[src/rtl/anc_pkg.sv]
`default_nettype none
// ============================================================================
// Module      : anc_pkg
// Description : Shared types and defaults for the ANC sequencing controller.
// Revision    : 1.0 - initial release
// ============================================================================
package anc_pkg;

    localparam int C_NTAPS_DEFAULT = 32;
    localparam int C_AW_DEFAULT    = 6;

    localparam logic [2:0] C_ST_IDLE = 3'd0;
    localparam logic [2:0] C_ST_WAIT = 3'd1;
    localparam logic [2:0] C_ST_CAP  = 3'd2;
    localparam logic [2:0] C_ST_FIR  = 3'd3;
    localparam logic [2:0] C_ST_OUT  = 3'd4;
    localparam logic [2:0] C_ST_LMS  = 3'd5;
    localparam logic [2:0] C_ST_INJ  = 3'd6;

    typedef enum logic [2:0] {
        S_IDLE = C_ST_IDLE,
        S_WAIT = C_ST_WAIT,
        S_CAP  = C_ST_CAP,
        S_FIR  = C_ST_FIR,
        S_OUT  = C_ST_OUT,
        S_LMS  = C_ST_LMS,
        S_INJ  = C_ST_INJ
    } anc_state_t;

endpackage
`default_nettype wire

[src/rtl/anc_seq_ctrl_if.sv]
`default_nettype none
// ============================================================================
// Module      : anc_seq_ctrl_if
// Description : Sample handshake, weight-injection and datapath strobe bundle.
// Revision    : 1.0 - initial release
// ============================================================================
interface anc_seq_ctrl_if #(
    parameter int AW = anc_pkg::C_AW_DEFAULT
);
    logic          init_done;
    logic          bypass_mode_sel;
    logic          in_valid;
    logic          controller_ready;
    logic          bypass_ready;
    logic          sample_ld;
    logic [AW-1:0] tap_addr;
    logic          mac_clr;
    logic          mac_en;
    logic          wt_we;
    logic          wt_src_inj;
    logic          out_valid;
    logic          fir_act;
    logic          overrun;

    // Controller side
    modport master (
        input  init_done, bypass_mode_sel, in_valid, bypass_ready,
        output controller_ready, sample_ld, tap_addr, mac_clr, mac_en,
               wt_we, wt_src_inj, out_valid, fir_act, overrun
    );

    // Datapath / source side
    modport slave (
        output init_done, bypass_mode_sel, in_valid, bypass_ready,
        input  controller_ready, sample_ld, tap_addr, mac_clr, mac_en,
               wt_we, wt_src_inj, out_valid, fir_act, overrun
    );

endinterface
`default_nettype wire

[src/rtl/anc_seq_ctrl.sv]
`default_nettype none
// ============================================================================
// Module      : anc_seq_ctrl
// Description : Per-sample FIR/LMS sequencer with FPGA weight-injection bypass.
// Revision    : 1.0 - initial release
// ============================================================================
module anc_seq_ctrl
    import anc_pkg::*;
#(
    parameter int NTAPS = C_NTAPS_DEFAULT,
    parameter int AW    = C_AW_DEFAULT
) (
    input  logic           clk,
    input  logic           rst_n,
    anc_seq_ctrl_if.master bus
);

    localparam logic [AW-1:0] C_LAST_TAP = AW'(NTAPS - 1);

    anc_state_t    r_state;
    anc_state_t    w_state_nxt;
    logic [AW-1:0] r_tap;
    logic [AW-1:0] w_tap_nxt;
    logic          r_overrun;

    logic          w_sample_ld;
    logic [AW-1:0] w_tap_addr;
    logic          w_mac_clr;
    logic          w_mac_en;
    logic          w_wt_we;
    logic          w_wt_src_inj;
    logic          w_out_valid;
    logic          w_fir_act;

    always_ff @(posedge clk or negedge rst_n) begin
        if (!rst_n) begin
            r_state   <= S_IDLE;
            r_tap     <= '0;
            r_overrun <= 1'b0;
        end else begin
            r_state <= w_state_nxt;
            r_tap   <= w_tap_nxt;
            // A sample arriving while the result is still being presented means
            // the upstream rate exceeds one sample per processing window.
            if (r_state == S_OUT && bus.in_valid) begin
                r_overrun <= 1'b1;
            end
        end
    end

    always_comb begin
        w_state_nxt  = r_state;
        w_tap_nxt    = '0;
        w_sample_ld  = 1'b0;
        w_tap_addr   = r_tap;
        w_mac_clr    = 1'b0;
        w_mac_en     = 1'b0;
        w_wt_we      = 1'b0;
        w_wt_src_inj = 1'b0;
        w_out_valid  = 1'b0;
        w_fir_act    = 1'b0;

        case (r_state)
            S_IDLE: w_state_nxt = S_WAIT;
            S_WAIT: begin
                if (bus.in_valid) begin
                    w_state_nxt = S_CAP;
                end
            end
            S_CAP: begin
                w_sample_ld = 1'b1;
                w_state_nxt = S_FIR;
            end
            S_FIR: begin
                w_fir_act = 1'b1;
                w_mac_clr = (r_tap == '0);
                w_mac_en  = (r_tap != '0);
                if (r_tap == C_LAST_TAP) begin
                    w_state_nxt = S_OUT;
                end else begin
                    w_tap_nxt = r_tap + AW'(1);
                end
            end
            S_OUT: begin
                w_out_valid = 1'b1;
                w_state_nxt = bus.bypass_mode_sel ? S_INJ : S_LMS;
            end
            S_LMS: begin
                w_wt_we = 1'b1;
                if (r_tap == C_LAST_TAP) begin
                    w_state_nxt = S_WAIT;
                end else begin
                    w_tap_nxt = r_tap + AW'(1);
                end
            end
            S_INJ: begin
                // Address only advances on an accepted injected weight
                w_wt_src_inj = 1'b1;
                w_wt_we      = bus.bypass_ready;
                w_tap_nxt    = r_tap;
                if (bus.bypass_ready) begin
                    if (r_tap == C_LAST_TAP) begin
                        w_state_nxt = S_WAIT;
                        w_tap_nxt   = '0;
                    end else begin
                        w_tap_nxt = r_tap + AW'(1);
                    end
                end
            end
            default: w_state_nxt = S_IDLE;
        endcase

        // Losing configuration aborts everything and silences the datapath at once
        if (!bus.init_done) begin
            w_state_nxt  = S_IDLE;
            w_tap_nxt    = '0;
            w_sample_ld  = 1'b0;
            w_tap_addr   = '0;
            w_mac_clr    = 1'b0;
            w_mac_en     = 1'b0;
            w_wt_we      = 1'b0;
            w_wt_src_inj = 1'b0;
            w_out_valid  = 1'b0;
            w_fir_act    = 1'b0;
        end
    end

    assign bus.controller_ready = (r_state == S_WAIT);
    assign bus.sample_ld        = w_sample_ld;
    assign bus.tap_addr         = w_tap_addr;
    assign bus.mac_clr          = w_mac_clr;
    assign bus.mac_en           = w_mac_en;
    assign bus.wt_we            = w_wt_we;
    assign bus.wt_src_inj       = w_wt_src_inj;
    assign bus.out_valid        = w_out_valid;
    assign bus.fir_act          = w_fir_act;
    assign bus.overrun          = r_overrun;

endmodule
`default_nettype wire

[src/flat_wrapper.sv]
// flat-port wrapper written by rule: the top's interface ports become plain ports
module anc_seq_ctrl_flat import anc_pkg::*;
#(
    parameter int NTAPS = C_NTAPS_DEFAULT,
    parameter int AW    = C_AW_DEFAULT
)
  (clk, rst_n, bus_init_done, bus_bypass_mode_sel, bus_in_valid, bus_bypass_ready, bus_controller_ready, bus_sample_ld, bus_tap_addr, bus_mac_clr, bus_mac_en, bus_wt_we, bus_wt_src_inj, bus_out_valid, bus_fir_act, bus_overrun);
  anc_seq_ctrl_if #(.AW(AW)) bus_i ();
  input  logic clk;
  input  logic rst_n;
  input wire logic [$bits(bus_i.init_done)-1:0] bus_init_done;
  input wire logic [$bits(bus_i.bypass_mode_sel)-1:0] bus_bypass_mode_sel;
  input wire logic [$bits(bus_i.in_valid)-1:0] bus_in_valid;
  input wire logic [$bits(bus_i.bypass_ready)-1:0] bus_bypass_ready;
  output wire logic [$bits(bus_i.controller_ready)-1:0] bus_controller_ready;
  output wire logic [$bits(bus_i.sample_ld)-1:0] bus_sample_ld;
  output wire logic [$bits(bus_i.tap_addr)-1:0] bus_tap_addr;
  output wire logic [$bits(bus_i.mac_clr)-1:0] bus_mac_clr;
  output wire logic [$bits(bus_i.mac_en)-1:0] bus_mac_en;
  output wire logic [$bits(bus_i.wt_we)-1:0] bus_wt_we;
  output wire logic [$bits(bus_i.wt_src_inj)-1:0] bus_wt_src_inj;
  output wire logic [$bits(bus_i.out_valid)-1:0] bus_out_valid;
  output wire logic [$bits(bus_i.fir_act)-1:0] bus_fir_act;
  output wire logic [$bits(bus_i.overrun)-1:0] bus_overrun;
  assign bus_i.init_done = bus_init_done;
  assign bus_i.bypass_mode_sel = bus_bypass_mode_sel;
  assign bus_i.in_valid = bus_in_valid;
  assign bus_i.bypass_ready = bus_bypass_ready;
  assign bus_controller_ready = bus_i.controller_ready;
  assign bus_sample_ld = bus_i.sample_ld;
  assign bus_tap_addr = bus_i.tap_addr;
  assign bus_mac_clr = bus_i.mac_clr;
  assign bus_mac_en = bus_i.mac_en;
  assign bus_wt_we = bus_i.wt_we;
  assign bus_wt_src_inj = bus_i.wt_src_inj;
  assign bus_out_valid = bus_i.out_valid;
  assign bus_fir_act = bus_i.fir_act;
  assign bus_overrun = bus_i.overrun;
  anc_seq_ctrl #(.NTAPS(NTAPS), .AW(AW)) u_core (.clk(clk), .rst_n(rst_n), .bus(bus_i));
endmodule
[config.mk]
export PLATFORM = asap7
export DESIGN_NAME = anc_seq_ctrl_flat
export DESIGN_NICKNAME = d
export VERILOG_FILES = /design/src/rtl/anc_pkg.sv /design/src/rtl/anc_seq_ctrl_if.sv /design/src/rtl/anc_seq_ctrl.sv /design/src/flat_wrapper.sv
export SDC_FILE = /design/constraint.sdc
export NUM_CORES = 1
export LEC_CHECK = 0
export BUFFER_PORTS_ARGS = -buffer_cell BUFx2_ASAP7_75t_R
export CAP_MARGIN = 25
export CORE_MARGIN = 1
export CORE_UTILIZATION = 55
export CORNER = BC
export DETAILED_ROUTE_END_ITERATION = 8
export PLACE_DENSITY = 0.87
export SLEW_MARGIN = 20
export SYNTH_ARGS = -nofsm -noshare
export SYNTH_HDL_FRONTEND = slang
export SYNTH_SLANG_ARGS = --single-unit
[constraint.sdc]
# times in ps, capacitances in fF
create_clock -name clk -period 500 [get_ports clk]
set_clock_uncertainty 5 [all_clocks]
set_input_delay 150 -clock clk [delete_from_list [all_inputs] [get_ports clk]]
set_output_delay 150 -clock clk [all_outputs]
set_load 2 [all_outputs]
-- Word-level counts from Yosys, hierarchy flattened
Cells that the tools add are included.
- register bits after elaboration: 10
- bits of input ports: 6
- output and inout bits: 15
- word-level logic and storage cells: 46
- add/sub/neg operators: 1
- eq/ne operators: 10
- multiplexer cells: 26
- reduce and logical (&&, ||, !) cells: 6
- operator list (operator ; count):
    2-to-1 mux 6 bit ; 4
    one-hot mux 3 bit (7 select lines) ; 1
    2-to-1 mux 3 bit ; 5
    2-to-1 mux 1 bit ; 13
    one-hot mux 6 bit (2 select lines) ; 1
    equality test 3 bit, second input constant ; 3
    adder 6 x 1 -> 6 bit, second input constant ; 1
    equality test 3 x 2 -> 1 bit, second input constant ; 2
    equality test 6 x 5 -> 1 bit, second input constant ; 1
    zero test 6 bit ; 1
    != test 3 bit, second input constant ; 2
    nonzero test 6 bit ; 1
    equality test 3 x 1 -> 1 bit, second input constant ; 1
    zero test 3 bit ; 1
    != test 3 x 2 -> 1 bit, second input constant ; 1
    AND reduction 3 bit ; 1
    2-to-1 mux 2 bit ; 1
    one-hot mux 1 bit (2 select lines) ; 1
    OR reduction 2 bit ; 1
    logical AND 1 bit ; 1

-- Longest topological paths before layout
Gate-level depths: netlist of the first run.
- depth in word-level cells: 5
- depth in mapped cells: 6
- depth with buffers taken out: 4

-- Least setup slack after synthesis of the first run
No wires, ideal clock.
- path kind: input to output
- start point: input bus_init_done
- end point: output bus_mac_clr
- data arrival time: 226.6 ps
- data required time: 345.0 ps
- setup slack: 118.4 ps
- stages: 4
- path buffers: 0
- cells stage by stage: INVx1 > OR4x1 > INVx1 > AND2x2
- cells in the longest elaborated chain, start to end: 1
- ends and longest elaborated chain (item ; line ; RTL):
    from (decl) ; flat_wrapper.sv:11 ; input wire logic [$bits(bus_i.init_done)-1:0] bus_init_done;
    2-to-1 mux 1 bit ; anc_seq_ctrl.sv:114 ; if (!bus.init_done) begin
    to (decl) ; flat_wrapper.sv:18 ; output wire logic [$bits(bus_i.mac_clr)-1:0] bus_mac_clr;
Every way passes these cells.

-- Worst setup path in the final report of the first run
Ends and elaborated chain as after synthesis.

==> results of run 1 <==
## area by class of cell
class,instances,area (µm²)
inverters,13,0.583
flip-flops and latches,10,3.79
fillers,100,5.57
repair buffers,20,1.46
clock buffers,3,0.219
tie cells,10,0.437
multi-input cells,61,6.60
well taps,32,0.933
## where the power goes
part | switching [µW] | internal [µW] | total (µW)
registers | 14.6 | 26.4 | 40.9
logic | 25.0 | 28.6 | 53.6
clock network | 9.71 | 8.08 | 17.8
total | 49.3 | 63.0 | 112
## critical path, stage by stage
cell and delay (ps):
BUFx2 25, INVx1 20, OR4x1 37, INVx1 12
AND2x2 15, BUFx2 14
## metal layers
layer | up-vias | wire (µm)
M5 | 0 | 10
M3 | 63 | 105
M4 | 10 | 23
M2 | 527 | 87
M1 | 364 | -
M6 | 0 | 0
M7 | - | 0
## path summary, 6_finish.rpt
kind                                           end  slack, ps  depth (start not counted)
worst max-delay path                   bus_mac_clr         69                          6
worst min-delay path            u_core.bus.overrun         41                          2
worst max register to register     u_core.r_tap[5]        284                          4
worst min register to register  u_core.bus.overrun         41                          2
max in group asynchronous          u_core.r_tap[4]        365                          1
min in group asynchronous          u_core.r_tap[0]        114                          1
## sequential cells by signal, indices dropped and copies added, names as in the netlist
register and flops:
u_core.bus.overrun 1, u_core.r_state 3, u_core.r_tap 6
## per-stage QoR
stage                     hold WS, ps  power, µW  utilization, %  instances  worst slack, ps
after floorplan                  45.5       90.8               -        100              118
after global placement           41.4       93.4            70.5        146             73.9
after detailed placement         41.5       94.6            70.5        146             71.0
after CTS                        41.7        112            71.6        149             70.9
after global routing             43.9        117            71.6        149             65.2
final                            41.1        112            71.6        149             69.2
## kinds of logic after synthesis
| kind of cell | synth area share [%] |
|---|---|
| AOI/OAI and AO/OA | 19.9 |
| xor gates and xnor gates | 2.90 |
| adders and majority gates | 1.14 |
| buffers and inverters | 9.60 |
| DFF | 32.8 |
| other | 0.379 |
| and+or+nand+nor | 33.2 |
## cell usage after synthesis
master / number / area share, %
AND4x2: 1 / 1.0
INVx2: 1 / 0.51
DFFASRHQNx1: 10 / 33
AOI211x1: 1 / 1.5
TIEHIx1: 1 / 0.38
OR3x4: 1 / 1.1
MAJx2: 1 / 1.1
AND2x2: 11 / 8.3
OR4x1: 1 / 0.88
OAI22x1: 1 / 1.3
OR5x1: 3 / 3.0
AND3x1: 7 / 5.3
NOR2x1: 4 / 3.0
AND5x2: 1 / 2.5
OR2x2: 1 / 0.76
OA211x2: 3 / 3.0
BUFx2: 4 / 2.5
OA21x2: 1 / 0.88
OR3x1: 1 / 0.76
BUFx6f: 1 / 1.3
XOR2x1: 1 / 1.5
AO221x2: 1 / 1.4
OAI21x1: 3 / 3.0
AO31x2: 1 / 2.0
AND4x1: 5 / 4.4
AND5x1: 2 / 2.0
XNOR2x2: 1 / 1.4
BUFx3: 1 / 0.76
INVx1: 12 / 4.5
AO21x1: 9 / 6.8
## cells in the final DEF, fill, tap and decap left out, drive strengths merged
cell	netlist	routed
BUF	6	23
INV	13	13
AND2	11	11
DFFASRHQN	10	10
TIEHI	1	10
AO21	9	9
AND3	7	7
AND4	6	6
NOR2	4	4
OAI21	3	3
OA211	3	3
OR5	3	3
AND5	3	3
OR3	2	2
OR4	1	1
XOR2	1	1
OR2	1	1
AOI211	1	1
OA21	1	1
OAI22	1	1
XNOR2	1	1
AO221	1	1
MAJ	1	1
AO31	1	1
==> run summary, run 1 <==
WL final: 226 µm
DR pass1 iterations: 4
Final Hold Viols: 0
#FFs+latches synth: 10
initial core utilization: 58.9%
routing usage on M4: 3.17%
H-tree Lvls: 1
wire per inst: 1.52 µm
dpl hpwl: 172 µm
max_slew headroom: 74.5%
Hold Path Origin: u_core.bus.overrun
Pleak: 0.00728 µW
Max Fanout on Critical Path: 15
status: finished, final reports clean
GRT overflow: 0
post-route ant nets: 0
IO Port Bufs: 20
# DRC: 0
number of max-cap violations: 0
Synth Instances: 91
Skew-Pair Late Insertion Delay: 29 ps
cts hold-fix bufs: 0
initial drt markers: 3
Ports: 21
Core Rows: 16
Setup-failing EPs final: 0
Die Span Y: 6.58 µm
Final Max Tran Viols: 0
core area: 19.6 µm²
Final min period: 431 ps
library cells used by synthesis: 30
Sink Count: 10
routed vias/inst: 6.47
gpl congestion: 0.508
die area: 43.3 µm²
ANT cells: 0
launch point of the worst reg-to-reg path: u_core.r_state[1]
data arrival time of the critical path: 276 ps
clk slew on worst S/H paths: 13 ps
timing-limited maximum frequency: 2.32 GHz
# Post-CTS Setup Buffers: 0
RSZ-0062 raised after global routing: no
Worst Tran Pin Value: 81.5 ps
Worst setup SP type: primary input
Final period util: 86.2%
required time worst endpoint: 345 ps
CP endpoint kind: output port
Avg Inst Size Synth: 0.127 µm²
YS warnings: 1
CTS buffer count: 3
Vias: 964
critical path type: primary input to output port
VDD IR max: 3170 µV
sequential area share after synthesis: 32.8%
chip width: 6.58 µm
synthesized area: 11.5 µm²
Root Buffer: BUFx2
Placement Cell Area: 13.8 µm²
power density cells: 8010 nW/µm²
first-pass GRT wire length: 381 µm
CTS tree: done
M2 GRT Util: 15.2%
final setup TNS: 0 ps
vias in the first global route: 881
largest net degree at the start of global routing: 16
Resized Gates After CTS: 0
Worst setup startpoint: bus_init_done
Final #Nets: 125
HP Class: flip-flop to flip-flop
area delta synth->final: 21.5%
Max clock buf depth: 2
gr busiest metal: M2
ratio of cells with drive above 1 in the final layout: 40.2%
M3 usage: 13.1%
Global Route Usage Sum: 7.00%
final instance area: 14.0 µm²
(Power assumes the default switching activity.)
==> run 2: changes to the inputs <==
- PLACE_DENSITY: 0.87 -> 0.82
==> run 2 against run 1 <==
Sequential power about the same. Via count decreased by 3.5%. Worst hold slack improved by 1.8 ps. Non-clock buffer count unchanged. Routed wire length decreased by 2.2%. Setup slack improved by 1.5 ps. Count of clock-buffer cells in the layout unchanged. Register-to-register slack about the same. First-iteration DRC count increased to 15 times the previous value. Fmax increased by 0.34%. Clock power decreased by 3%. Die area unchanged. Largest cell class unchanged. Highest routed layer unchanged.
==> run summary, run 2 (synthesized netlist as in run 1, its figures left out) <==
status: finished, final reports clean
Global Route Usage Sum: 6.89%
Final min period: 429 ps
initial drt markers: 45
Worst setup startpoint: bus_init_done
Setup-failing EPs final: 0
DR pass1 iterations: 2
clock power share: 15.5%
number of max-cap violations: 0
data arrival time of the critical path: 274 ps
# Post-CTS Setup Buffers: 0
Non-Filler Instances: 149
CTS buffer count: 3
Worst Tran Pin Value: 82.2 ps
clk slew on worst S/H paths: 12 ps
gpl congestion: 0.511
number of flip-flops in the largest register: 6
Comb power frac: 47.7%
ANT cells: 0
Sink Count: 10
Worst setup SP type: primary input
launch point of the worst reg-to-reg path: u_core.r_state[1]
H-tree Lvls: 1
die area: 43.3 µm²
Final Max Tran Viols: 0
Ports: 21
placed cell count: 146
Psw: 48.7 µW
Resized Gates After CTS: 0
Vias: 930
Hold Path Origin: u_core.bus.overrun
Root Buffer: BUFx2
required time worst endpoint: 345 ps
Max Fanout on Critical Path: 15
Final period util: 85.9%
Core Rows: 16
final setup TNS: 0 ps
area delta synth->final: 21.5%
RSZ-0062 raised after global routing: no
post-route ant nets: 0
core area: 19.6 µm²
HP Class: flip-flop to flip-flop
timing-limited maximum frequency: 2.33 GHz
Max clock buf depth: 2
commonest non-fill, non-tap cell in the layout: BUFx2
worst hold margin: 42.9 ps
# DRC: 0
initial core utilization: 58.9%
max_slew headroom: 74.3%
Pleak: 0.00728 µW
ratio of cells with drive above 1 in the final layout: 40.2%
critical path type: primary input to output port
Sw Ratio: 43.6%
largest net degree at the start of global routing: 16
share of power burned in registers: 36.8%
VDD IR max: 3160 µV
Skew-Pair Late Insertion Delay: 28 ps
vias in the first global route: 921
CP endpoint kind: output port
first-pass GRT wire length: 384 µm
Final #Nets: 125
IO Port Bufs: 20
WL final: 221 µm
wire per inst: 1.48 µm
number of fill cells in the layout: 112
cts hold-fix bufs: 0
leading cell types in the layout, fill and taps excluded: BUFx2, INVx1, AND2x2, DFFASRHQNx1, TIEHIx1
Most flops, register: u_core.r_tap
routed vias/inst: 6.24
Final Hold Viols: 0
power density cells: 7970 nW/µm²
P_int: 63.0 µW
Die Span Y: 6.58 µm
dpl hpwl: 166 µm
CTS tree: done
GRT overflow: 0
chip width: 6.58 µm
-- run 2: cell counts in the layout (fill, tap and decap cells not counted) --
No cell type changed its count.
-- run 2: worst paths after layout --
kind | to | slack [ps] | cells after the start
setup / recovery | bus_mac_clr | 71 | 6
hold / removal | u_core.bus.overrun | 43 | 2
setup reg to reg | u_core.r_tap[5] | 283 | 4
hold reg to reg | u_core.bus.overrun | 43 | 2
max in group asynchronous | u_core.bus.overrun | 364 | 1
min in group asynchronous | u_core.r_tap[0] | 115 | 1
-- run 2: critical path, stage by stage --
cell    delay [ps]
BUFx2           25
INVx1           19
OR4x1           37
INVx1           12
AND2x2          15
BUFx2           14
-- run 2: metrics by stage --
stage                     util [%]  power [µW]  setup slack (ps)  cell area [µm²]
after detailed placement      70.5        94.2              71.4             13.8
after CTS                     71.6         111              70.6             14.0
after global placement        70.5        93.8              73.3             13.8
after floorplan                  -        90.8               118             11.9
final                         71.6         112              70.6             14.0
after global routing          71.6         116              65.3             14.0
-- run 2: power by group through the flow --
stage / sequential, µW / combinational (µW) / clock (µW)
final: 41.1 / 53.3 / 17.3
after global routing: 41.9 / 55.9 / 18.4
after CTS: 40.9 / 53.1 / 17.2
after detailed placement: 41.4 / 52.9 / 0
after global placement: 41.2 / 52.6 / 0
after floorplan: 33.1 / 57.7 / 0
-- run 2: metal layers --
metal,GRT usage [%],wire length (µm),part of all wire (%),vias to the layer above
M1,-,-,-,363
M2,14.8,82,37,497
M3,13.2,105,48,60
M4,3.07,26,12,10
M5,2.74,7,3.2,0
M6,0,0,0,0
M7,0,0,0,-
-- run 2: cell type report --
type	instances	area, µm²	share of cell area (%)
multi-input cells	61	6.60	47.1
flip-flops and latches	10	3.79	27.0
repair buffers	20	1.46	10.4
well taps	32	0.933	6.65
inverters	13	0.583	4.16
tie cells	10	0.437	3.12
clock buffers	3	0.219	1.56
==> run 3: changes to the inputs <==
- CORE_UTILIZATION: 55 -> 45
- GPL_TIMING_DRIVEN: unset -> 0
- PLACE_DENSITY: 0.82 -> 0.7
==> run 3 against run 2 <==
Worst hold slack got worse by 1.1 ps. Register-to-register slack better by 23 ps. Cell count rose by 7.4%. Core utilization decreased by 11 points. Sequential cell count stayed put. Fmax is 3.8% higher. Sequential share of layout area decreased by 1.5 points.
==> run summary, run 3 (synthesized netlist as in run 1, its figures left out) <==
status: finished, final reports clean
Comb power frac: 52.8%
Sw Ratio: 40.7%
Worst Tran Pin Value: 41.3 ps
CP endpoint kind: output port
Skew-Pair Late Insertion Delay: 30 ps
CTS buffer count: 3
vias in the first global route: 865
IO Port Bufs: 20
P_int: 76.9 µW
HP Class: flip-flop to flip-flop
ratio of cells with drive above 1 in the final layout: 43.5%
initial drt markers: 37
final setup TNS: 0 ps
first-pass GRT wire length: 372 µm
Worst setup SP type: primary input
Resized Gates After CTS: 0
timing-limited maximum frequency: 2.42 GHz
footprint of the multi-input gates: 6.60 µm²
Root Buffer: BUFx2
Final Max Tran Viols: 0
commonest non-fill, non-tap cell in the layout: BUFx2
GRT overflow: 0
DR WL M3: 104 µm
Max clock buf depth: 2
initial core utilization: 47.3%
number of max-cap violations: 0
WL final: 228 µm
number of flip-flops in the largest register: 6
CP cell instances: BUFx2, INVx1, OR4x1, INVx1, AND2x2, BUFx2
CTS tree: done
gpl congestion: 0.515
data arrival time of the critical path: 259 ps
power density cells: 8730 nW/µm²
max_slew headroom: 87.1%
top sig layer: M5
# DRC: 0
number of fill cells in the layout: 150
crit path max-delay cell type: OR4x1
RSZ-0062 raised after global routing: no
H-tree Lvls: 1
Pleak: 0.00810 µW
Final #Nets: 131
# Post-CTS Setup Buffers: 0
routed wl M4: 15 µm
clock power share: 21.4%
core area: 24.4 µm²
Final min period: 414 ps
chip width: 7.07 µm
post-route ant nets: 0
leading cell types in the layout, fill and taps excluded: BUFx2, INVx1, AND2x2, DFFASRHQNx1, TIEHIx1
Sink Count: 10
routed vias/inst: 5.65
Final Hold Viols: 0
Most flops, register: u_core.r_tap
DR pass1 iterations: 2
dpl hpwl: 179 µm
share of power burned in registers: 25.7%
Ports: 21
Global Route Usage Sum: 5.78%
R2R Setup Slk: 306 ps
register area: 3.79 µm²
Max Fanout on Critical Path: 6
Core Rows: 18
ANT cells: 0
required time worst endpoint: 345 ps
largest net degree at the start of global routing: 11
critical path type: primary input to output port
area delta synth->final: 28.5%
Vias: 904
wire per inst: 1.43 µm
Psw: 52.7 µW
Die Span Y: 7.07 µm
CP max stage delay: 36 ps
Setup-failing EPs final: 0
Final period util: 82.8%
VDD IR max: 3450 µV
post-layout util: 60.8%
M2 Wirelength: 97 µm
die area: 49.9 µm²
cts hold-fix bufs: 0
clk slew on worst S/H paths: 14 ps
==> run 3: cell types whose count changed in the layout (fill, tap and decap cells not counted) <==
cell / before / now
BUFx2: 23 / 27
BUFx3: 0 / 1
BUFx6f: 0 / 1
BUFx8: 0 / 1
==> run 3: layer usage <==
layer  vias to the layer above  track usage (%)
M1                         376                -
M2                         471             13.1
M3                          43             11.0
M4                          14             1.42
M5                           0             2.82
M6                           0                0
M7                           -                0
==> run 3: final timing paths <==
| kind | startpoint | endpoint | depth (start not counted) |
|---|---|---|---|
| worst max-delay path | bus_init_done | bus_mac_clr | 6 |
| worst min-delay path | u_core.bus.overrun | u_core.bus.overrun | 2 |
| worst max register to register | u_core.r_tap[0] | u_core.r_state[1] | 4 |
| worst min register to register | u_core.bus.overrun | u_core.bus.overrun | 2 |
| max in group asynchronous | rst_n | u_core.r_state[1] | 1 |
| min in group asynchronous | rst_n | u_core.r_tap[3] | 1 |
==> run 3: power by group through the flow <==
stage / sequential, µW / combinational [µW] / clock (µW)
3_5_place_dp: 33.9 / 68.5 / 0
6_report: 33.3 / 68.5 / 27.8
4_1_cts: 33.3 / 68.6 / 28.0
5_1_grt: 33.7 / 71.4 / 29.2
2_1_floorplan: 33.1 / 57.7 / 0
3_3_place_gp: 33.8 / 67.8 / 0
==> run 3: stage by stage <==
step | hold WS [ps] | total power, µW | area [µm²] | instances | setup WS [ps]
2_1_floorplan | 45.5 | 90.8 | 11.9 | 100 | 118
6_report | 41.7 | 130 | 14.8 | 160 | 86.2
3_5_place_dp | 43.2 | 102 | 14.4 | 156 | 86.8
4_1_cts | 43.5 | 130 | 14.8 | 160 | 86.6
3_3_place_gp | 41.0 | 102 | 14.4 | 156 | 87.7
5_1_grt | 44.7 | 134 | 14.8 | 160 | 82.3
==> run 3: critical path, delay by kind of cell <==
family | cells | cell delay, ps
simple gates | 2 | 51
buf+inv | 4 | 56
==> run 3: layout make-up <==
cell class / instances / share of cell area [%]
clock buffer: 4 / 2.65
inverter: 13 / 3.93
multi-input combinational: 61 / 44.5
sequential: 10 / 25.5
buffer: 6 / 3.54
timing repair buffer: 20 / 9.82
tap: 36 / 7.07
tie: 10 / 2.95
